`src/rtl/fnd_pkg.sv`:
```
// Shared 7-segment definitions for the FND encoder/decoder pair.
// Segment codes are active-low, bit0=a .. bit6=g.
`default_nettype none

package fnd_pkg;

  localparam int SEG_W = 7;
  localparam int NUM_W = 4;

  localparam logic [NUM_W-1:0] NUM_ERR = 4'hF;

  localparam logic [SEG_W-1:0] SEG_0     = 7'b1000000;
  localparam logic [SEG_W-1:0] SEG_1     = 7'b1111001;
  localparam logic [SEG_W-1:0] SEG_2     = 7'b0100100;
  localparam logic [SEG_W-1:0] SEG_3     = 7'b0110000;
  localparam logic [SEG_W-1:0] SEG_4     = 7'b0011001;
  localparam logic [SEG_W-1:0] SEG_5     = 7'b0010010;
  localparam logic [SEG_W-1:0] SEG_6     = 7'b0000010;
  localparam logic [SEG_W-1:0] SEG_7     = 7'b1011000;
  localparam logic [SEG_W-1:0] SEG_8     = 7'b0000000;
  localparam logic [SEG_W-1:0] SEG_9     = 7'b0011000;
  localparam logic [SEG_W-1:0] SEG_BLANK = 7'b1111111;

  typedef enum logic [1:0] {
    IDLE  = 2'd0,
    TRACK = 2'd1,
    HELD  = 2'd2
  } state_t;

  // Encoder-side mapping; anything outside 0-9 drives a dark digit.
  function automatic logic [SEG_W-1:0] seg_encode(input logic [NUM_W-1:0] num);
    logic [SEG_W-1:0] seg;
    case (num)
      4'd0:    seg = SEG_0;
      4'd1:    seg = SEG_1;
      4'd2:    seg = SEG_2;
      4'd3:    seg = SEG_3;
      4'd4:    seg = SEG_4;
      4'd5:    seg = SEG_5;
      4'd6:    seg = SEG_6;
      4'd7:    seg = SEG_7;
      4'd8:    seg = SEG_8;
      4'd9:    seg = SEG_9;
      default: seg = SEG_BLANK;
    endcase
    return seg;
  endfunction

endpackage

`default_nettype wire

```
`src/rtl/fnd_seg_decode.sv`:
```
// Combinational 7-segment (active-low) to digit decoder.
// Revision: 1.0
`default_nettype none

module fnd_seg_decode
  import fnd_pkg::*;
(
  input  logic [SEG_W-1:0] seg,
  output logic [NUM_W-1:0] num,
  output logic             legal,
  output logic             blank
);

  always_comb begin
    num   = NUM_ERR;
    legal = 1'b1;
    blank = 1'b0;
    case (seg)
      SEG_0:     num = 4'd0;
      SEG_1:     num = 4'd1;
      SEG_2:     num = 4'd2;
      SEG_3:     num = 4'd3;
      SEG_4:     num = 4'd4;
      SEG_5:     num = 4'd5;
      SEG_6:     num = 4'd6;
      SEG_7:     num = 4'd7;
      SEG_8:     num = 4'd8;
      SEG_9:     num = 4'd9;
      SEG_BLANK: begin
        num   = 4'd0;
        legal = 1'b0;
        blank = 1'b1;
      end
      default:   legal = 1'b0;
    endcase
  end

endmodule

`default_nettype wire

```
`src/rtl/fnd_scan_decoder.sv`:
```
// Watches a multiplexed active-low FND bus and commits each stable digit
// pattern into a per-digit result slot.  Revision: 1.0
`default_nettype none

module fnd_scan_decoder
  import fnd_pkg::*;
#(
  parameter int DIGITS     = 4,
  parameter int STABLE_CYC = 4
) (
  input  logic                    i_Clk,
  input  logic                    i_Rst,
  input  logic [DIGITS-1:0]       i_Com,
  input  logic [SEG_W-1:0]        i_FND,
  output logic [NUM_W*DIGITS-1:0] o_Num,
  output logic [DIGITS-1:0]       o_Valid,
  output logic [DIGITS-1:0]       o_Err,
  output logic                    o_Upd,
  output logic [2:0]              o_UpdIdx
);

  localparam logic [7:0] CNT_MAX = 8'(STABLE_CYC - 1);

  logic [DIGITS-1:0] s_com;
  logic [SEG_W-1:0]  s_fnd;
  logic [7:0]        cnt;
  state_t            state;

  logic              same;
  logic              one_low;
  logic [2:0]        low_idx;
  logic [3:0]        zeros;
  logic [NUM_W-1:0]  dec_num;
  logic              dec_legal;
  logic              dec_blank;
  logic [NUM_W-1:0]  slot_num;
  logic              will_commit;

  fnd_seg_decode u_dec (
    .seg   (s_fnd),
    .num   (dec_num),
    .legal (dec_legal),
    .blank (dec_blank)
  );

  // The incoming sample is compared against the held one, so a change is
  // seen on the same edge it is captured.
  assign same = (i_Com == s_com) && (i_FND == s_fnd);

  always_comb begin
    zeros   = 4'd0;
    low_idx = 3'd0;
    for (int d = 0; d < DIGITS; d++) begin
      if (!s_com[d]) begin
        zeros   = zeros + 4'd1;
        low_idx = 3'(d);
      end
    end
    one_low = (zeros == 4'd1);
  end

  always_comb begin
    slot_num = NUM_ERR;
    if (dec_legal)
      slot_num = dec_num;
    else if (dec_blank)
      slot_num = '0;
  end

  assign will_commit = (state == TRACK) && same && (cnt != CNT_MAX)
                       && ((cnt + 8'd1) == CNT_MAX) && one_low;

  always_ff @(posedge i_Clk) begin
    if (i_Rst) begin
      s_com    <= '1;
      s_fnd    <= '1;
      cnt      <= '0;
      state    <= IDLE;
      o_Num    <= '0;
      o_Valid  <= '0;
      o_Err    <= '0;
      o_Upd    <= 1'b0;
      o_UpdIdx <= 3'd0;
    end else begin
      s_com <= i_Com;
      s_fnd <= i_FND;
      o_Upd <= 1'b0;

      case (state)
        IDLE: begin
          cnt   <= '0;
          state <= TRACK;
        end
        TRACK: begin
          if (!same)
            cnt <= '0;
          else if (cnt != CNT_MAX)
            cnt <= cnt + 8'd1;
          if (will_commit)
            state <= HELD;
        end
        HELD: begin
          if (!same) begin
            cnt   <= '0;
            state <= TRACK;
          end
        end
        default: begin
          cnt   <= '0;
          state <= IDLE;
        end
      endcase

      if (will_commit) begin
        o_Upd    <= 1'b1;
        o_UpdIdx <= low_idx;
        for (int d = 0; d < DIGITS; d++) begin
          if (low_idx == 3'(d)) begin
            o_Num[NUM_W*d +: NUM_W] <= slot_num;
            o_Valid[d]              <= dec_legal;
            o_Err[d]                <= !dec_legal && !dec_blank;
          end
        end
      end
    end
  end

endmodule

`default_nettype wire

```
`config.mk`:
```
export PLATFORM = ihp-sg13g2
export DESIGN_NAME = fnd_scan_decoder
export DESIGN_NICKNAME = d
export VERILOG_FILES = /design/src/rtl/fnd_pkg.sv /design/src/rtl/fnd_seg_decode.sv /design/src/rtl/fnd_scan_decoder.sv
export SDC_FILE = /design/constraint.sdc
export NUM_CORES = 1
export LEC_CHECK = 0
export ABC_CLOCK_PERIOD_IN_PS = 1300
export BUFFER_PORTS_ARGS = -buffer_cell sg13g2_buf_4
export CAP_MARGIN = 40
export CORE_MARGIN = 24
export CORE_UTILIZATION = 50
export CTS_CLUSTER_SIZE = 5
export DETAILED_ROUTE_END_ITERATION = 12
export HOLD_SLACK_MARGIN = 0.05
export PLACE_DENSITY = 0.75
export SLEW_MARGIN = 20
export SYNTH_ARGS = -nofsm -noshare
export SYNTH_HDL_FRONTEND = slang
export SYNTH_SLANG_ARGS = --single-unit
```
`constraint.sdc`:
```
create_clock -name i_Clk -period 1.3 [get_ports i_Clk]
set_input_delay 0.26 -clock i_Clk [delete_from_list [all_inputs] [get_ports i_Clk]]
set_output_delay 0.26 -clock i_Clk [all_outputs]
set_load 0.01 [all_outputs]
```
==> results.yml, run 1 <==
worst_setup_path:
  critical_path.endpoint_type: "flop"
  crit_path_start_kind: "flop"
  critPathRequiredTime_ps: 1400
  reg2reg_slack_ps: -20
  arrival_ps: 1420
  r2r_start: "cnt[5]"
  timing.rr.end: "o_Valid[2]"
  r2r_cells: 7
  crit_fanout: 7
  worstSetupPathType: "reg -> reg"
sta:
  rsz0062_at_grt: "true"
  slew_headroom_pct: 91.5
  setup-tns-final_ps: -50.2
  clock_skew_ps: 5.04
  min_period_over_period_pct: 101
  setup_slack_ps: -15.1
  tightest_slew_ps: 213
  drv_slew: 0
  drv_fanout: 0
  clock.fmax_mhz: 760
  min_period_ps: 1320
  timing.hold.ws_ps: 216
  final_hold_viol_count: 0
  setup_viol: 6
yosys:
  netlist_instances: 295
  ys_types: 33
  synth.cell_area_um2: 4770
  ys_warn_count: 1
  synth-seq-cells: 48
  seq_area_frac_synth_pct: 49.3
  syn_avg_cell_area_um2: 16.2
floorplanning:
  start_util_pct: 51.8
  io_pins: 41
  tapCellCount: 0
  fp.coreArea_um2: 9210
  die_w_um: 146
  row_count: 25
  die_area_um2: 21200
  die_y_um: 146
cells_and_area:
  layout_common_cells: "buf_1 (62), buf_4 (56), tiehi (48)"
  finalInstanceArea_um2: 6530
  n_antenna_cell: 0
  nets: 476
  drive_above_1_share_pct: 24.3
  area_growth_pct: 36.9
  final_common_cell: "buf_1"
  nFillCells: 440
global_routing:
  grt_overflow: 0
  grt_pass1_vias: 2531
  grt_usage_pct: 6.34
  grt_pass1_wl_mm: 15.5
  grt_start_max_net_pins: 9
  antenna_found_initial: 0
route:
  drtIter0Drc: 164
  dr_wl_metal4_um: 315
  via_per_inst: 5.34
  remaining_drc_errors: 0
  wl_metal2_mm: 5.29
  drt_pass1_iterations: 4
  antenna_left: 0
  wl_metal3_mm: 3.98
  wl_per_cell_um: 20.8
  vias: 2460
  wirelength_mm: 9.58
power_and_ir_drop:
  p_sw_share_pct: 15.6
  p_sw_mw: 0.432
  power_density_nw_per_um2: 425
  ir_worst_vdd_mv: 5.91
  p_int_mw: 2.34
  comb_power_share_pct: 7.8
  fin_total_pwr_mw: 2.77
  static-leakage-power_nw: 211
  p_seq_share_pct: 72.0
  pwr-share-clk_pct: 20.2
clock_tree:
  htreeDepth: 3
  cts_tree: "done"
  cts_hold_buf: 0
  root_buffer: "buf_4"
  worstSkewPairLatency_ps: 230
  cts_made_buffers: 9
  clkSinkCount: 48
  clock_path_buffers: 2
  clkSlewWorstSetupHoldPaths_ps: 50
placed_design:
  portBuffers: 39
  globalplace.congestion: 0.506
  post_dp_cell_area_um2: 5970
  dpl.hpwl_mm: 7.41
worst_hold_path:
  min_to: "s_fnd[6]"
  hp-start: "i_FND[6]"
  hold_path_class: "in -> reg"
  min_path_cells: 2
run_status:
  outcome: "complete, but fails checks"
  failed_checks: "negative setup slack"
run:
  drv_cap: 0
==> synthesized netlist by cell type, drive strengths merged <==
| library cell | count | area [um2] |
|---|---|---|
| nor3 | 11 | 122 |
| inv | 7 | 38.1 |
| nor2 | 35 | 258 |
| nand2b | 8 | 72.6 |
| nand4 | 9 | 98.0 |
| a21o | 5 | 63.5 |
| nor4 | 1 | 10.9 |
| tiehi | 1 | 7.26 |
| a221oi | 2 | 29.0 |
| nand3 | 13 | 118 |
| o21ai | 21 | 191 |
| buf | 17 | 218 |
| and3 | 7 | 88.9 |
| and4 | 3 | 43.5 |
| xnor2 | 13 | 189 |
| dfrbpq | 48 | 2350 |
| a22oi | 5 | 54.2 |
| nand3b | 6 | 76.2 |
| or2 | 13 | 118 |
| xor2 | 2 | 29.0 |
| or4 | 4 | 58.1 |
| nor2b | 7 | 67.1 |
| mux2 | 1 | 18.1 |
| a21oi | 24 | 218 |
| tielo | 1 | 7.26 |
| nand2 | 30 | 218 |
| and2 | 1 | 9.07 |
==> final cells by class <==
cell class / instances / area (um2) / share of cell area, %
inverters: 7 / 38.1 / 0.583
flip-flops and latches: 48 / 2370 / 36.2
multi-input cells: 221 / 2260 / 34.6
tie cells: 49 / 356 / 5.44
clock buffers: 9 / 131 / 2.00
repair buffers: 127 / 1380 / 21.2
==> worst max-delay path, stage by stage (launching register included) <==
cell and delay [ps]:
dfrbpq_2 190, or4_1 220, mux2_1 150, nor2_2 110, buf_8 110, and4_2 260
nand2_1 70, a21oi_1 70
==> per-stage QoR <==
stage | setup slack [ps] | util (%) | instances
2_1_floorplan | 31.5 | - | 342
3_3_place_gp | -81.6 | 64.9 | 423
3_5_place_dp | -125 | 64.9 | 423
4_1_cts | -3.86 | 68.3 | 454
5_1_grt | -102 | 70.9 | 461
6_report | -15.1 | 70.9 | 461
==> power groups by stage <==
stage	combinational, mW	clock (mW)	sequential [mW]
finish	0.217	0.560	2.00
global route	0.243	0.632	2.00
CTS	0.194	0.582	1.99
detailed placement	0.183	0	2.02
global placement	0.180	0	2.02
floorplan	0.124	0	2.02
==> state kept, by name, indices dropped and copies added, names as in the netlist <==
name and flops:
o_Valid 4, cnt 8, s_com 4, o_Num 16, o_Upd 1, o_UpdIdx 2, s_fnd 7, o_Err 4
state 2
==> metal layers <==
layer | global-route usage [%] | share of wire (%)
Metal5 | 0 | 0
Metal4 | 0 | 3.3
Metal3 | 9.22 | 42
Metal2 | 17.1 | 55
==> kinds of logic after synthesis <==
logic type,after synthesis,share of synthesized area (%)
other,2,0.304
XOR/XNOR,15,4.56
AO/OA/AOI/OAI,57,11.6
flip-flops,48,49.3
AND/OR/NAND/NOR,148,28.5
buffers and inverters,24,5.36
multiplexers,1,0.380
==> worst max path at each step <==
stage          startpoint         end  slack [ps]
2_1_floorplan    i_Com[3]   o_Num[12]          30
3_3_place_gp     i_FND[0]    o_Err[1]         -80
3_5_place_dp     i_Com[0]    o_Err[2]        -130
4_1_cts          s_com[0]  o_Valid[2]          -4
5_1_grt          s_com[3]   o_Num[11]        -100
6_report           cnt[5]  o_Valid[2]         -20
==> what timing repair did <==
item | in CTS | in global routing
gates resized for setup | 9 | 37
pin swaps | 9 | 28
cloned | 0 | 0
setup buffers | 22 | 16
endpoints found under the setup margin | 19 | 37
(Power assumes the default switching activity.)
==> run 2, diff against run 1 <==
- CORE_ASPECT_RATIO: not set -> 1.4
==> results.yml, run 2 (synthesis gave the netlist of run 1 again) <==
run_status:
  outcome: "complete, but fails checks"
  failed_checks: "negative setup slack"
floorplanning:
  fp.coreArea_um2: 9000
  tapCellCount: 0
  die_w_um: 131
  row_count: 29
  start_util_pct: 53.0
  die_area_um2: 21400
  io_pins: 41
  die_y_um: 164
sta:
  tightest_slew_ps: 240
  clock_skew_ps: 6.34
  slew_headroom_pct: 90.4
  setup_slack_ps: -11.1
  min_period_ps: 1310
  drv_fanout: 0
  rsz0062_at_grt: "true"
  setup-tns-final_ps: -11.1
  drv_slew: 0
  clock.fmax_mhz: 763
  timing.hold.ws_ps: 174
  setup_viol: 1
  min_period_over_period_pct: 101
  final_hold_viol_count: 0
route:
  via_per_inst: 5.38
  drtIter0Drc: 160
  antenna_left: 0
  drt_pass1_iterations: 4
  wl_per_cell_um: 20.8
  vias: 2438
  wirelength_mm: 9.42
  remaining_drc_errors: 0
cells_and_area:
  multi_input_area_um2: 2250
  regArea_um2: 2360
  top_register: "o_Num"
  finalInstanceArea_um2: 6450
  largest_reg_flops: 16
  layout_common_cells: "buf_4 (57), buf_1 (56), tiehi (48)"
  final_util_pct: 71.6
  n_antenna_cell: 0
  nets: 468
  area_growth_pct: 35.1
  drive_above_1_share_pct: 24.1
  reg.largest.list: "o_Num: 16 flops, cnt: 8 flops, s_fnd: 7 flops"
  nFillCells: 449
  final_common_cell: "buf_4"
global_routing:
  grt_usage_pct: 6.12
  grt_start_max_net_pins: 9
  grt_overflow: 0
  grt_pass1_vias: 2382
  antenna_found_initial: 0
  grt_pass1_wl_mm: 14.7
worst_setup_path:
  cp_slowest_stage_delay_ps: 200
  crit_path_start_kind: "flop"
  cp_cell_sequence: "xnor2_1 -> nand4_1 -> nor3_2 -> buf_2 -> and4_2 -> buf_8 -> o21ai_1 -> nor2_1"
  crit_fanout: 7
  crit_slowest_cell: "dfrbpq_2"
  critical_path.endpoint_type: "flop"
  arrival_ps: 1410
  worstSetupPathType: "reg -> reg"
  critPathRequiredTime_ps: 1400
  reg2reg_slack_ps: -10
clock_tree:
  htreeDepth: 3
  clock_path_buffers: 2
  worstSkewPairLatency_ps: 230
  clkSlewWorstSetupHoldPaths_ps: 50
  cts_made_buffers: 9
  cts_hold_buf: 0
  cts_tree: "done"
  root_buffer: "buf_4"
  clkSinkCount: 48
placed_design:
  post_dp_cell_area_um2: 5960
  globalplace.congestion: 0.520
  dpl.hpwl_mm: 7.30
  portBuffers: 39
power_and_ir_drop:
  power_density_nw_per_um2: 429
  static-leakage-power_nw: 194
  ir_worst_vdd_mv: 3.58
  fin_total_pwr_mw: 2.77
run:
  drv_cap: 0
worst_hold_path:
  hold_path_class: "in -> reg"
run 2: cell types whose count changed in the layout (fill, tap and decap cells not counted), moves of 2 or more:
| cell | change |
|---|---|
| buf_2 | -2 |
| and3_2 | +2 |
| buf_1 | -6 |
| and3_1 | -2 |
| dfrbpq_1 | +4 |
| dfrbpq_2 | -4 |
| a21o_2 | +2 |
| a21o_1 | -2 |
run 2: power by group:
| part | internal, mW | switching [mW] |
|---|---|---|
| clock | 0.255 | 0.307 |
| combinational | 0.0955 | 0.115 |
| sequential | 1.99 | 0.00796 |
| total | 2.34 | 0.430 |
run 2: per-stage QoR:
stage | cells | setup slack [ps]
floorplan | 342 | 31.5
global placement | 424 | -62.0
detailed placement | 424 | -108
CTS | 441 | 2.48
global route | 453 | -100
finish | 453 | -11.1
run 2: path summary, 6_finish.rpt:
| check | start | end | depth (start not counted) |
|---|---|---|---|
| max reg2reg | s_com[2] | o_Num[12] | 8 |
| max | s_com[2] | o_Num[12] | 8 |
| min reg2reg | o_Num[5] | o_Num[5] | 2 |
| min | i_Rst | o_Valid[0] | 2 |
run 2: worst max-delay path, delay by kind of cell, from the launching register on:
family                 cells  cell delay [ps]
buffers and inverters      2              220
flip-flops                 1              200
AO/OA/AOI/OAI              1               60
AND/OR/NAND/NOR            4              600
XOR/XNOR                   1              100
run 2: layout make-up:
class                   count  area share (%)
clock buffers               9            2.03
inverters                   7           0.591
multi-input cells         221            34.9
flip-flops and latches     48            36.6
tie cells                  49            5.52
repair buffers            119            20.3
run 2: what timing repair did:
item                                    in CTS  in global routing
gates resized for setup                      6                 44
hold endpoints to repair                     0                  0
endpoints found under the setup margin      16                 36
pin swaps                                    8                 32
setup buffers                                9                 12
run 2: per-layer routing:
layer	routed length [um]	global-route usage [%]	part of all wire, %	up-vias
Metal2	5280	17.6	56	1044
Metal3	3650	8.19	39	70
Metal4	488	0	5.2	0
Metal1	-	-	-	1324
Metal5	0	0	0	-
==> run 3, diff against run 2 <==
- CORE_UTILIZATION: 50 -> 45
- PLACE_DENSITY: 0.75 -> 0.69
==> results.yml, run 3 (synthesis gave the netlist of run 1 again) <==
worst_setup_path:
  crit_slowest_cell: "or4_1"
  setup.worst_path.start: "cnt[3]"
  worstSetupPathType: "reg -> reg"
  path_buf_inv: 1
  cp_slowest_stage_delay_ps: 220
  crit_fanout: 8
  critPathRequiredTime_ps: 1410
  path_delay_family: "simple AND/OR/NAND/NOR gates"
  crit_path_start_kind: "flop"
  critical_path.endpoint_type: "flop"
  cp_cell_sequence: "or4_1 -> mux2_1 -> nor2_2 -> buf_2 -> and3_2 -> nand2_1 -> a21oi_1"
  reg2reg_slack_ps: -10
  r2r_start: "cnt[3]"
  arrival_ps: 1420
placed_design:
  dpl.hpwl_mm: 7.26
  dp_cells: 422
  portBuffers: 39
  globalplace.congestion: 0.481
  post_dp_cell_area_um2: 5950
worst_hold_path:
  hp-start: "i_FND[3]"
  hold_path_class: "in -> reg"
floorplanning:
  row_count: 31
  io_pins: 41
  fp.coreArea_um2: 10200
  start_util_pct: 46.9
  die_y_um: 170
  die_area_um2: 22900
  die_w_um: 135
  tapCellCount: 0
clock_tree:
  root_buffer: "buf_4"
  clock_path_buffers: 2
  htreeDepth: 3
  clkSinkCount: 48
  worstSkewPairLatency_ps: 240
  cts_made_buffers: 9
  clkSlewWorstSetupHoldPaths_ps: 50
  cts_tree: "done"
cells_and_area:
  layout_common_cells: "buf_4 (54), tiehi (48), buf_1 (43)"
  area_growth_pct: 32.3
  largest_reg_flops: 16
  final_util_pct: 62.0
  fin_cells: 442
  finalInstanceArea_um2: 6310
  final_common_cell: "buf_4"
  drive_above_1_share_pct: 24.7
  nFillCells: 555
  nets: 457
  n_antenna_cell: 0
  reg.largest.list: "o_Num: 16 flops, cnt: 8 flops, s_fnd: 7 flops"
  top_register: "o_Num"
global_routing:
  grt_pass1_vias: 2364
  grt_start_max_net_pins: 9
  antenna_found_initial: 0
  grt_overflow: 0
  grt_pass1_wl_mm: 14.7
  grt_usage_pct: 5.76
route:
  wl_per_cell_um: 20.8
  drt_pass1_iterations: 4
  wirelength_mm: 9.21
  via_per_inst: 5.44
  antenna_left: 0
  drtIter0Drc: 174
  remaining_drc_errors: 0
  vias: 2405
power_and_ir_drop:
  static-leakage-power_nw: 274
  ir_worst_vdd_mv: 4.91
  power_density_nw_per_um2: 439
sta:
  drv_slew: 0
  slew_headroom_pct: 90.9
  setup_slack_ps: -13.8
  clock.fmax_mhz: 761
  setup_viol: 2
  clock_skew_ps: 7.29
  rsz0062_at_grt: "true"
  min_period_ps: 1310
  final_hold_viol_count: 0
  min_period_over_period_pct: 101
  drv_fanout: 0
  tightest_slew_ps: 228
run_status:
  outcome: "complete, but fails checks"
  failed_checks: "negative setup slack"
run:
  drv_cap: 0
-- run 3: changes by cell type in the layout (fill, tap and decap cells not counted), sizes merged --
cell / change
buf: -11
-- run 3: final timing paths --
kind                                  to  cells past startpoint
worst max-delay path            o_Num[5]                      7
worst min register to register  o_Err[1]                      2
worst min-delay path            s_fnd[3]                      2
worst max register to register  o_Num[5]                      7
-- run 3: metal layers --
layer,wire length (um),up-vias,part of all wire [%],global-route usage (%)
Metal5,0,-,0,0
Metal4,402,0,4.4,0
Metal3,3870,53,42,8.29
Metal2,4940,1054,54,15.5
Metal1,-,1298,-,-
-- run 3: stage by stage --
stage / setup slack, ps / setup TNS [ps] / hold WS, ps / power [mW]
final: -13.8 / -23.9 / 215 / 2.77
after global routing: -93.9 / -1080 / 181 / 2.87
after CTS: 3.97 / 0 / 205 / 2.76
after detailed placement: -143 / -3510 / 295 / 2.20
after global placement: -96.5 / -2460 / 288 / 2.20
after floorplan: 31.5 / 0 / 286 / 2.14
-- run 3: what timing repair did --
action | 4_1_cts | 5_1_grt
setup buffers | 5 | 12
gates resized for setup | 2 | 43
setup endpoints to repair | 16 | 35
pin swaps | 3 | 27
hold buffers | 0 | 0
-- run 3: layout make-up --
cell class                      instances  area, um2  area share [%]
Timing Repair Buffer                  108       1200            19.1
Sequential cell                        48       2370            37.5
Tie cell                               49        356            5.63
Clock buffer                            9        131            2.07
Multi-Input combinational cell        221       2210            35.1
Inverter                                7       38.1           0.604
-- run 3: report_power, final --
group          switching, mW  internal [mW]
sequential           0.00776           1.99
clock                  0.315          0.255
combinational          0.111         0.0909
